[src/rtl/sin_table.sv]
// Registered 256-entry sine ROM (offset binary, 1..255) for DDS phase lookup.
// Stores one quarter wave (0..64) and folds the phase index and sign to cover a full period.
module sin_table (
    input  logic       clk,
    input  logic       rst,
    input  logic       rd,
    input  logic [7:0] addr,
    input  logic [7:0] d_in,
    output logic [7:0] d_out
);

    // round(127*sin(pi*i/128)) for i = 0..64
    function automatic logic [6:0] quarter(input logic [6:0] i);
        case (i)
            7'd0:  quarter = 7'd0;    7'd1:  quarter = 7'd3;    7'd2:  quarter = 7'd6;
            7'd3:  quarter = 7'd9;    7'd4:  quarter = 7'd12;   7'd5:  quarter = 7'd16;
            7'd6:  quarter = 7'd19;   7'd7:  quarter = 7'd22;   7'd8:  quarter = 7'd25;
            7'd9:  quarter = 7'd28;   7'd10: quarter = 7'd31;   7'd11: quarter = 7'd34;
            7'd12: quarter = 7'd37;   7'd13: quarter = 7'd40;   7'd14: quarter = 7'd43;
            7'd15: quarter = 7'd46;   7'd16: quarter = 7'd49;   7'd17: quarter = 7'd51;
            7'd18: quarter = 7'd54;   7'd19: quarter = 7'd57;   7'd20: quarter = 7'd60;
            7'd21: quarter = 7'd63;   7'd22: quarter = 7'd65;   7'd23: quarter = 7'd68;
            7'd24: quarter = 7'd71;   7'd25: quarter = 7'd73;   7'd26: quarter = 7'd76;
            7'd27: quarter = 7'd78;   7'd28: quarter = 7'd81;   7'd29: quarter = 7'd83;
            7'd30: quarter = 7'd85;   7'd31: quarter = 7'd88;   7'd32: quarter = 7'd90;
            7'd33: quarter = 7'd92;   7'd34: quarter = 7'd94;   7'd35: quarter = 7'd96;
            7'd36: quarter = 7'd98;   7'd37: quarter = 7'd100;  7'd38: quarter = 7'd102;
            7'd39: quarter = 7'd104;  7'd40: quarter = 7'd106;  7'd41: quarter = 7'd107;
            7'd42: quarter = 7'd109;  7'd43: quarter = 7'd111;  7'd44: quarter = 7'd112;
            7'd45: quarter = 7'd113;  7'd46: quarter = 7'd115;  7'd47: quarter = 7'd116;
            7'd48: quarter = 7'd117;  7'd49: quarter = 7'd118;  7'd50: quarter = 7'd120;
            7'd51: quarter = 7'd121;  7'd52: quarter = 7'd122;  7'd53: quarter = 7'd122;
            7'd54: quarter = 7'd123;  7'd55: quarter = 7'd124;  7'd56: quarter = 7'd125;
            7'd57: quarter = 7'd125;  7'd58: quarter = 7'd126;  7'd59: quarter = 7'd126;
            7'd60: quarter = 7'd126;  7'd61: quarter = 7'd127;  7'd62: quarter = 7'd127;
            7'd63: quarter = 7'd127;  7'd64: quarter = 7'd127;
            default: quarter = 7'd127;
        endcase
    endfunction

    logic [6:0] q_idx;
    logic [6:0] q_mag;
    logic [7:0] sample;

    // d_in exists only for RAM-socket compatibility
    logic unused_d_in;
    assign unused_d_in = ^d_in;

    // addr[6] mirrors the quarter, addr[7] selects the negative half-period
    always_comb begin
        q_idx  = addr[6] ? (7'd64 - {1'b0, addr[5:0]}) : {1'b0, addr[5:0]};
        q_mag  = quarter(q_idx);
        sample = addr[7] ? (8'd128 - {1'b0, q_mag}) : (8'd128 + {1'b0, q_mag});
    end

    always_ff @(posedge clk or posedge rst) begin
        if (rst)
            d_out <= 8'h00;
        else if (rd)
            d_out <= sample;
    end

endmodule

[config.mk]
export PLATFORM = asap7
export DESIGN_NAME = sin_table
export DESIGN_NICKNAME = d
export VERILOG_FILES = /design/src/rtl/sin_table.sv
export SDC_FILE = /design/constraint.sdc
export NUM_CORES = 1
export LEC_CHECK = 0
export ABC_AREA = 1
export BUFFER_PORTS_ARGS = -buffer_cell BUFx2_ASAP7_75t_R
export CORE_MARGIN = 1.5
export CORE_UTILIZATION = 54
export CORNER = BC
export DETAILED_ROUTE_END_ITERATION = 12
export GPL_TIMING_DRIVEN = 0
export PLACE_DENSITY = 0.83
export SLEW_MARGIN = 10
export SYNTH_ARGS = -nofsm -noshare
export SYNTH_HDL_FRONTEND = slang
export SYNTH_SLANG_ARGS = --single-unit
[constraint.sdc]
# times in ps, capacitances in fF
create_clock -name clk -period 440 [get_ports clk]
set_input_delay 88 -clock clk [delete_from_list [all_inputs] [get_ports clk]]
set_output_delay 88 -clock clk [all_outputs]
set_load 3 [all_outputs]
==> impl_metrics.env, run 1 <==
export IMPL_status="finished clean"
export IMPL_finalHoldViolCount=0
export IMPL_hp_class="register to register"
export IMPL_drv_slew=0
export IMPL_rr_startpoint="d_out[5]"
export IMPL_path_clk_slew_ps=10
export IMPL_initial_core_util_pct=56.6
export IMPL_via_per_inst=5.77
export IMPL_crit_arrival_ps=336
export IMPL_die_x_um=9.49
export IMPL_seqCellArea_sq_um=3.03
export IMPL_reg2reg_to="d_out[5]"
export IMPL_die_area_sq_um=90.1
export IMPL_drt_initial_drc_count=6
export IMPL_fin_crit_sh_pct=73.2
export IMPL_swShare_pct=49.5
export IMPL_clock_latency_ps=27
export IMPL_postCtsSetupBuffers=0
export IMPL_core_area_sq_um=40.2
export IMPL_drive_gt1_share_pct=25.9
export IMPL_cts_tree="built"
export IMPL_synthDominantCellAreaShare_pct=15.9
export IMPL_dpl_hpwl_um=325
export IMPL_die_height_um=9.49
export IMPL_finalSetupViolCount=0
export IMPL_p_comb_share_pct=71.4
export IMPL_yosys_warnings=1
export IMPL_synthesis_area_sq_um=22.8
export IMPL_io_pins=27
export IMPL_grt_max_degree=11
export IMPL_wl_per_cell_um=1.34
export IMPL_synth_area_leaders="AOI21x1 (16%), DFFASRHQNx1 (13%), NAND2x1 (13%), OAI21x1 (12%), NOR2x1 (10%)"
export IMPL_crit_type="input port to register"
export IMPL_gr_total_overflow=0
export IMPL_largest_register="d_out"
export IMPL_fin_util_pct=63.9
export IMPL_max_freq_ghz=3.11
export IMPL_holdPathEnd="d_out[4]"
export IMPL_synth_cell_type_count=27
export IMPL_num_rows=23
export IMPL_p_int_uw=96.0
export IMPL_cts_max_path_buffers=2
export IMPL_grt_pass1_wl_um=642
export IMPL_seq_area_frac_synth_pct=13.3
export IMPL_largest_reg_flops=8
export IMPL_cts_root_buf="BUFx2"
export IMPL_cts_hold_fix_buffers=0
export IMPL_postRouteAntennaNets=0
export IMPL_r2r_cells=3
export IMPL_drt_pass1_iterations=4
export IMPL_slew_headroom_pct=80.8
export IMPL_drc=0
export IMPL_grt_pass1_vias=1609
export IMPL_end_kind="register"
export IMPL_max_cap_viol_count=0
export IMPL_critPathRequiredTime_ps=454
export IMPL_worst_r2r_setup_slack_ps=355
export IMPL_n_fill_cell=243
export IMPL_routed_wirelength_um=366
export IMPL_reg_largest_list="d_out x8"
export IMPL_syn2layout_area_growth_pct=13.0
export IMPL_via_count=1580
export IMPL_p_switching_uw=94.0
export IMPL_place_gp_congestion=0.516
export IMPL_seqPwrFrac_pct=19.2
export IMPL_skew_ps=0
export IMPL_htree_levels=1
export IMPL_p_leak_uw=0.0142
export IMPL_synth_largest_area_cell="AOI21x1"
export IMPL_cts_repair_resized=0
export IMPL_tightest_slew_ps=61.4
export IMPL_syn_inst=203
export IMPL_rsz0062_at_grt="no"
export IMPL_avgSynthCellArea_sq_um=0.112
export IMPL_track_usage_pct=5.35
export IMPL_clock_power_share_pct=9.4
export IMPL_nNetsFinal=249
export IMPL_cts_sinks=8
export IMPL_start_kind="input port"
export IMPL_power_density_nw_per_um2=7380
export IMPL_io_buffers=15
export IMPL_fin_crit_ps=322
export IMPL_fin_tns_setup_ps=0
export IMPL_crit_fanout=10
export IMPL_multi_input_comb_area_sq_um=17.3
export IMPL_min_path_cells=3
export IMPL_synth_seq_cells=8
export IMPL_diodes=0
export IMPL_min_from="d_out[4]"
export IMPL_ir_drop_uv=1840
export IMPL_numCtsBuffers=3
cell usage in the layout, fill, tap and decap left out:
cell,synthesis,routed
XOR2x1,2,2
NAND3x2,1,1
TIEHIx1,1,8
AOI21x1,31,31
NOR2x2,2,2
BUFx4f,2,2
AOI211x1,1,1
AND3x1,3,3
AND2x2,6,6
BUFx3,2,2
NAND2x1,33,33
XOR2x2,10,10
OAI21x1,23,23
NAND3x1,2,2
BUFx6f,4,4
NAND2x2,3,3
NOR2x1,26,26
INVx1,23,23
AND5x1,1,1
XNOR2x1,1,1
AO21x1,5,5
BUFx2,1,19
NOR3x1,2,2
DFFASRHQNx1,8,8
INVx2,4,4
OA21x2,5,5
BUFx5,1,1
cells by family after synthesis:
group	after synthesis	share of synthesized area (%)
buffers and inverters	37	10.6
AND/OR/NAND/NOR	79	33.9
XOR/XNOR	13	9.35
AO/OA/AOI/OAI	65	32.6
other	1	0.192
flip-flops	8	13.3
cell usage after synthesis (all sizes together):
cell type	count
OAI21	23
OA21	5
XOR2	12
AND5	1
NOR2	28
AOI21	31
NOR3	2
DFFASRHQN	8
NAND3	3
AND2	6
TIEHI	1
AOI211	1
BUF	10
AO21	5
XNOR2	1
NAND2	36
AND3	3
INV	27
critical path, stage by stage:
cell and delay, ps:
BUFx2 13, BUFx6f 17, OAI21x1 17, OAI21x1 27, NAND2x2 37, NAND2x2 17, INVx2 8, NOR2x1 10
OAI21x1 11, AOI21x1 11, NOR2x2 14, AND3x1 21, AOI21x1 11, NAND2x1 10, OA21x2 16
power by group through the flow:
stage               logic [uW]  registers [uW]  clock network [uW]
CTS                        137            36.6                18.1
global placement           135            36.9                   0
floorplan                  119            36.6                   0
finish                     136            36.5                17.8
global route               142            36.8                18.5
detailed placement         137            37.1                   0
stage by stage:
| stage | cell area (sq um) | hold WS [ps] | cells | setup slack (ps) | total power (uW) |
|---|---|---|---|---|---|
| finish | 25.7 | 46.4 | 274 | 118 | 190 |
| global route | 25.7 | 48.4 | 274 | 107 | 198 |
| detailed placement | 25.5 | 46.1 | 271 | 91.1 | 174 |
| global placement | 25.5 | 45.8 | 271 | 94.1 | 172 |
| floorplan | 23.1 | 48.0 | 210 | 121 | 156 |
| CTS | 25.7 | 46.5 | 274 | 120 | 191 |
final cells by class:
type                    instances  share of cell area [%]
plain buffers                  10                    4.59
flip-flops and latches          8                    11.8
inverters                      27                    4.82
repair buffers                 15                    4.25
clock buffers                   3                   0.850
well taps                      46                    5.21
tie cells                       8                    1.36
multi-input cells             157                    67.1
worst max-delay path by stage:
stage / to / slack (ps) / depth (start not counted) / startpoint
final: d_out[7] / 118 / 15 / addr[0]
after global routing: d_out[7] / 107 / 15 / addr[0]
after CTS: d_out[7] / 120 / 15 / addr[0]
after detailed placement: d_out[7] / 91 / 15 / addr[0]
after global placement: d_out[7] / 94 / 15 / addr[0]
after floorplan: d_out[7] / 121 / 15 / addr[6]
layer usage:
metal  wire [um]  track usage [%]  up-vias
M7             0                0        -
M6             0                0        0
M5             6             1.47        0
M4            19             1.00       10
M3           202             12.8       48
M2           137             10.2      839
M1             -                -      683
Power figures use the tool's default switching activity.
==> run 2, diff against run 1 <==
- ABC_AREA: 1 -> 0
- PLACE_DENSITY: 0.83 -> 0.81
- clock period: 440 -> 300 ps (I/O delays scaled with it)
==> run 2 against run 1 <==
Clock power rose by 51%. Flip-flop and latch count did not move. Final area rose by 29%. Power rose by 33%. Clock-buffer cell count did not move. Core utilization fell by 2.4 points. Register-to-register slack got worse by 140 ps. Largest power group unchanged.
==> impl_metrics.env, run 2 <==
export IMPL_status="finished clean"
export IMPL_p_comb_share_pct=69.8
export IMPL_reg2reg_to="d_out[3]"
export IMPL_slowest_delay_ps=31
export IMPL_io_pins=27
export IMPL_fin_crit_sh_pct=94.2
export IMPL_skew_ps=0
export IMPL_path_clk_slew_ps=11
export IMPL_finalHoldViolCount=0
export IMPL_cpMostUsedCell="BUFx2"
export IMPL_grt_pass1_vias=2377
export IMPL_initial_core_util_pct=55.6
export IMPL_avgSynthCellArea_sq_um=0.108
export IMPL_synthesis_area_sq_um=30.0
export IMPL_p_int_uw=141
export IMPL_synth_most_common_cell="AO21x1"
export IMPL_layout_commonest_cell="BUFx2"
export IMPL_synth_cell_type_count=36
export IMPL_crit_arrival_ps=297
export IMPL_place_gp_congestion=0.550
export IMPL_synthSimpleGateAreaFrac_pct=32.1
export IMPL_final_cell_mix="BUFx2 (40), AO21x1 (28), OR3x1 (24)"
export IMPL_critPathRequiredTime_ps=314
export IMPL_power_density_nw_per_um2=7590
export IMPL_synth_xor_area_share_pct=5.69
export IMPL_synth_compound_area_share_pct=40.9
export IMPL_track_usage_pct=8.06
export IMPL_seq_area_frac_synth_pct=10.1
export IMPL_slew_headroom_pct=82.5
export IMPL_via_count=2754
export IMPL_routed_wirelength_um=735
export IMPL_rsz0062_at_grt="no"
export IMPL_r2r_cells=2
export IMPL_fin_crit_ps=283
export IMPL_drt_pass1_iterations=4
export IMPL_crit_fanout=10
export IMPL_core_area_sq_um=53.9
export IMPL_finalSetupViolCount=0
export IMPL_postRouteAntennaNets=0
export IMPL_postCtsSetupBuffers=0
export IMPL_wl_per_cell_um=2.06
export IMPL_crit_chain="BUFx2 > BUFx2 > BUFx2 > BUFx2 > AO22x1 > AOI21x1 > OAI21x1 > AO211x2 > OA31x2 > XNOR2x1 > AO21x2"
export IMPL_cts_sinks=8
export IMPL_yosys_area_share_adder_pct=0.438
export IMPL_yosys_warnings=1
export IMPL_cts_hold_fix_buffers=0
export IMPL_syn_inst=277
export IMPL_grt_max_degree=11
export IMPL_cts_tree="built"
export IMPL_max_cap_viol_count=0
export IMPL_drive_gt1_share_pct=40.1
export IMPL_crit_end="d_out[6]"
export IMPL_finish_instance_area_sq_um=33.2
export IMPL_p_leak_uw=0.0195
export IMPL_synth_comb_area_leader="compound AO/OA/AOI/OAI gates"
export IMPL_clock_latency_ps=28
export IMPL_yosys_top_cells_count="AO21x1 (28), OR3x1 (24), AND2x2 (22), BUFx2 (22), OA21x2 (20)"
export IMPL_hp_class="input port to async pin"
export IMPL_synth_seq_cells=8
export IMPL_place_area_sq_um=33.0
export IMPL_critical_path_startpoint="addr[2]"
export IMPL_synth_ff_type="DFFASRHQNx1"
export IMPL_synth_area_leaders="DFFASRHQNx1 (10%), AO21x1 (8.2%), OR3x1 (7.0%), OA21x2 (6.8%), AND2x2 (6.4%)"
export IMPL_die_area_sq_um=109
export IMPL_io_buffers=15
export IMPL_via_per_inst=7.74
export IMPL_ir_drop_uv=1690
export IMPL_numCtsBuffers=3
export IMPL_seqPwrFrac_pct=19.5
export IMPL_drc=0
export IMPL_tightest_slew_ps=56.1
export IMPL_reg_largest_list="d_out x8"
export IMPL_worst_r2r_setup_slack_ps=220
export IMPL_largest_register="d_out"
export IMPL_largest_reg_flops=8
export IMPL_p_switching_uw=111
export IMPL_cts_repair_resized=0
export IMPL_syn2layout_area_growth_pct=10.6
export IMPL_drv_slew=0
export IMPL_synthArstFlopShare_pct=100
export IMPL_synth_largest_area_cell="DFFASRHQNx1"
export IMPL_nNetsFinal=323
export IMPL_htree_levels=1
export IMPL_synthDominantCellAreaShare_pct=10.1
export IMPL_grt_pass1_wl_um=1180
export IMPL_cts_max_path_buffers=2
export IMPL_num_rows=27
export IMPL_drt_initial_drc_count=76
export IMPL_start_kind="input port"
export IMPL_cts_root_buf="BUFx2"
export IMPL_end_kind="register"
export IMPL_swShare_pct=44.2
export IMPL_clock_power_share_pct=10.7
export IMPL_diodes=0
export IMPL_hold_ws_ps=42.1
export IMPL_crit_type="input port to register"
export IMPL_die_height_um=10.5
export IMPL_dpl_hpwl_um=561
export IMPL_rr_startpoint="d_out[3]"
export IMPL_gr_total_overflow=0
export IMPL_die_x_um=10.5
export IMPL_crit_path_top_delay_cell="BUFx2"
export IMPL_max_freq_ghz=3.54
## run 2: power by group through the flow
stage	logic, uW	clock network [uW]	registers, uW
2_1_floorplan	148	0	49.3
3_3_place_gp	173	0	49.5
3_5_place_dp	174	0	49.9
4_1_cts	175	27.4	49.2
5_1_grt	182	28.9	49.5
6_report	176	26.9	49.1
## run 2: how the worst min path moves through the flow
stage / cells past startpoint / endpoint / slack (ps)
CTS: 2 / d_out[7] / 42
detailed placement: 2 / d_out[7] / 48
finish: 2 / d_out[0] / 42
global route: 2 / d_out[7] / 41
floorplan: 2 / d_out[2] / 48
global placement: 2 / d_out[1] / 48
## run 2: area by class of cell
type	instances	area [sq um]
tap	54	1.57
inverter	19	0.846
buffer	29	2.33
tie	8	0.350
clock buffer	3	0.219
fill	337	20.7
multi-input combinational	220	23.7
timing repair buffer	15	1.09
sequential	8	3.03
## run 2: cell families (layout without fill, tap and decap cells)
| kind of cell | Yosys count | after routing |
|---|---|---|
| AO/OA/AOI/OAI | 102 | 102 |
| XOR/XNOR | 10 | 10 |
| buffers and inverters | 48 | 66 |
| AND/OR/NAND/NOR | 107 | 107 |
| adder cells (fa/ha/maj) | 1 | 1 |
| other | 1 | 8 |
| flip-flops | 8 | 8 |
## run 2: metrics by stage
| stage | TNS (ps) | std cells | total power (uW) | utilization, % | worst slack (ps) |
|---|---|---|---|---|---|
| final | 0 | 356 | 252 | 61.5 | 17.4 |
| after global routing | 0 | 356 | 260 | 61.5 | 13.7 |
| after CTS | 0 | 356 | 251 | 61.5 | 20.3 |
| after detailed placement | -26.1 | 353 | 224 | 61.1 | -8.28 |
| after global placement | -29.1 | 353 | 223 | 61.1 | -8.47 |
| after floorplan | 0 | 284 | 198 | - | 21.7 |
## run 2: critical path: cells and delay by family
family | cells | cell delay [ps]
xor+xnor | 1 | 16
compound gates | 6 | 118
buf+inv | 4 | 98
## run 2: layer usage
layer | up-vias | wire length [um] | track usage (%)
M7 | - | 0 | 0
M6 | 0 | 0 | 0
M5 | 2 | 15 | 1.25
M4 | 28 | 108 | 2.41
M3 | 268 | 382 | 17.4
M2 | 1429 | 230 | 17.6
M1 | 1027 | - | -
==> run 3, diff against run 2 <==
- CORE_ASPECT_RATIO: not set -> 0.5
- SETUP_SLACK_MARGIN: not set -> 15.0
==> run 3 against run 2 <==
Setup slack better by 4.1 ps. Wire length is 1.5% higher. Core utilization is 0.11 points lower. Die area is 2.5% higher. Largest power group unchanged. Flip-flop and latch count stayed put. Clock-buffer cell count stayed put. Maximum frequency is 1.5% higher. Combinational power hardly changed. Global-route usage is 0.078 points higher. Hold slack worse by 0.65 ps. Critical path depth is 1 lower.
==> impl_metrics.env, run 3 (same netlist as run 2, synthesis figures left out) <==
export IMPL_status="finished clean"
export IMPL_nNetsFinal=326
export IMPL_cts_tree="built"
export IMPL_cp_depth=10
export IMPL_initial_core_util_pct=55.8
export IMPL_num_rows=19
export IMPL_crit_chain="BUFx2 > BUFx6f > OR5x1 > AND2x4 > XNOR2x1 > OR5x1 > AO211x2 > OA31x2 > XNOR2x1 > AO21x2"
export IMPL_slew_headroom_pct=83.1
export IMPL_place_gp_congestion=0.598
export IMPL_start_kind="input port"
export IMPL_diodes=0
export IMPL_critPathRequiredTime_ps=313
export IMPL_multi_input_comb_area_sq_um=23.7
export IMPL_cts_max_path_buffers=2
export IMPL_crit_arrival_ps=292
export IMPL_slowest_delay_ps=43
export IMPL_grt_pass1_vias=2435
export IMPL_drt_pass1_iterations=3
export IMPL_wl_per_cell_um=2.17
export IMPL_track_usage_pct=8.14
export IMPL_dpl_hpwl_um=572
export IMPL_crit_path_top_delay_cell="OR5x1"
export IMPL_drv_slew=0
export IMPL_largest_reg_flops=8
export IMPL_rsz0062_at_grt="no"
export IMPL_gr_total_overflow=0
export IMPL_io_pins=27
export IMPL_m4RoutedLength_um=122
export IMPL_die_area_sq_um=112
export IMPL_place_area_sq_um=32.5
export IMPL_reg_largest_list="d_out x8"
export IMPL_via_per_inst=7.91
export IMPL_max_cap_viol_count=0
export IMPL_die_x_um=13.5
export IMPL_crit_type="input port to register"
export IMPL_skew_ps=0
export IMPL_grt_max_degree=11
export IMPL_grt_pass1_wl_um=1190
export IMPL_crit_fanout=10
export IMPL_syn2layout_area_growth_pct=10.1
export IMPL_htree_levels=1
export IMPL_die_height_um=8.27
export IMPL_postRouteAntennaNets=0
export IMPL_finalHoldViolCount=0
export IMPL_fin_crit_sh_pct=92.9
export IMPL_fin_util_pct=61.4
export IMPL_cts_sinks=8
export IMPL_ir_drop_uv=3830
export IMPL_path_clk_slew_ps=10
export IMPL_hp_class="input port to async pin"
export IMPL_numCtsBuffers=3
export IMPL_drive_gt1_share_pct=40.7
export IMPL_finalSetupViolCount=0
export IMPL_layout_commonest_cell="BUFx2"
export IMPL_seqCellArea_sq_um=3.03
export IMPL_r2r_cells=2
export IMPL_wl_m2_um=250
export IMPL_n_fill_cell=296
export IMPL_crit_buf_inv=2
export IMPL_clock_latency_ps=27
export IMPL_max_freq_ghz=3.59
export IMPL_core_area_sq_um=53.7
export IMPL_crit_family="simple AND/OR/NAND/NOR gates"
export IMPL_routed_wirelength_um=746
export IMPL_p_leak_uw=0.0198
export IMPL_finish_instance_area_sq_um=33.0
export IMPL_drt_initial_drc_count=73
export IMPL_end_kind="register"
export IMPL_via_count=2713
export IMPL_cts_hold_fix_buffers=0
export IMPL_fin_crit_ps=279
export IMPL_io_buffers=15
export IMPL_tightest_slew_ps=54.0
export IMPL_final_cell_mix="BUFx2 (38), AO21x1 (28), OR3x1 (24)"
export IMPL_worst_r2r_setup_slack_ps=220
export IMPL_largest_register="d_out"
export IMPL_wl_m3_um=352
export IMPL_cts_root_buf="BUFx2"
export IMPL_drc=0
export IMPL_power_density_nw_per_um2=7640
run 3: power breakdown:
part	leakage [uW]	internal (uW)	switching (uW)	total, uW
combinational	0.0187	84.3	93.3	178
clock	0.000130	13.3	12.4	25.7
sequential	0.000947	44.5	4.39	48.9
total	0.0198	142	110	252
run 3: worst register-to-register path, stage by stage (launching register included):
cell and delay (ps):
DFFASRHQNx1 44, NOR2x1 10, AO21x2 13
run 3: worst paths after layout:
path | from | to
min in group clk | d_out[1] | d_out[1]
setup / recovery | addr[1] | d_out[6]
hold / removal | rst | d_out[3]
hold reg to reg | d_out[1] | d_out[1]
setup reg to reg | d_out[3] | d_out[3]
max in group asynchronous | rst | d_out[7]
run 3: timing repair:
item / 4_1_cts / 5_1_grt
endpoints found under the hold margin: 0 / 0
setup endpoints to repair: 0 / 4
setup buffers: 0 / 3
gates resized for setup: 0 / 2
run 3: layout make-up:
type / instances / area share, %
Tie cell: 8 / 1.06
Inverter: 19 / 2.56
Sequential cell: 8 / 9.19
Clock buffer: 3 / 0.663
Tap cell: 38 / 3.36
Timing Repair Buffer: 18 / 4.11
Multi-Input combinational cell: 220 / 71.9
Buffer: 29 / 7.16
run 3: per-stage QoR:
stage	power [uW]	hold WS (ps)	TNS [ps]	worst slack [ps]	std cells
global route	261	42.2	0	15.8	343
floorplan	198	48.0	0	21.7	284
detailed placement	224	49.1	-41.8	-10.5	337
global placement	222	48.9	-25.5	-7.72	337
finish	252	41.4	0	21.4	343
CTS	250	41.0	0	18.2	340
run 3: per-layer routing:
metal  up-vias  global-route usage, %  part of all wire [%]
M7           -                      0                     0
M6           0                      0                     0
M4          29                   2.65                    16
M5           0                   2.04                   2.5
M1        1032                      -                     -
M3         260                   15.8                    47
M2        1392                   19.1                    34
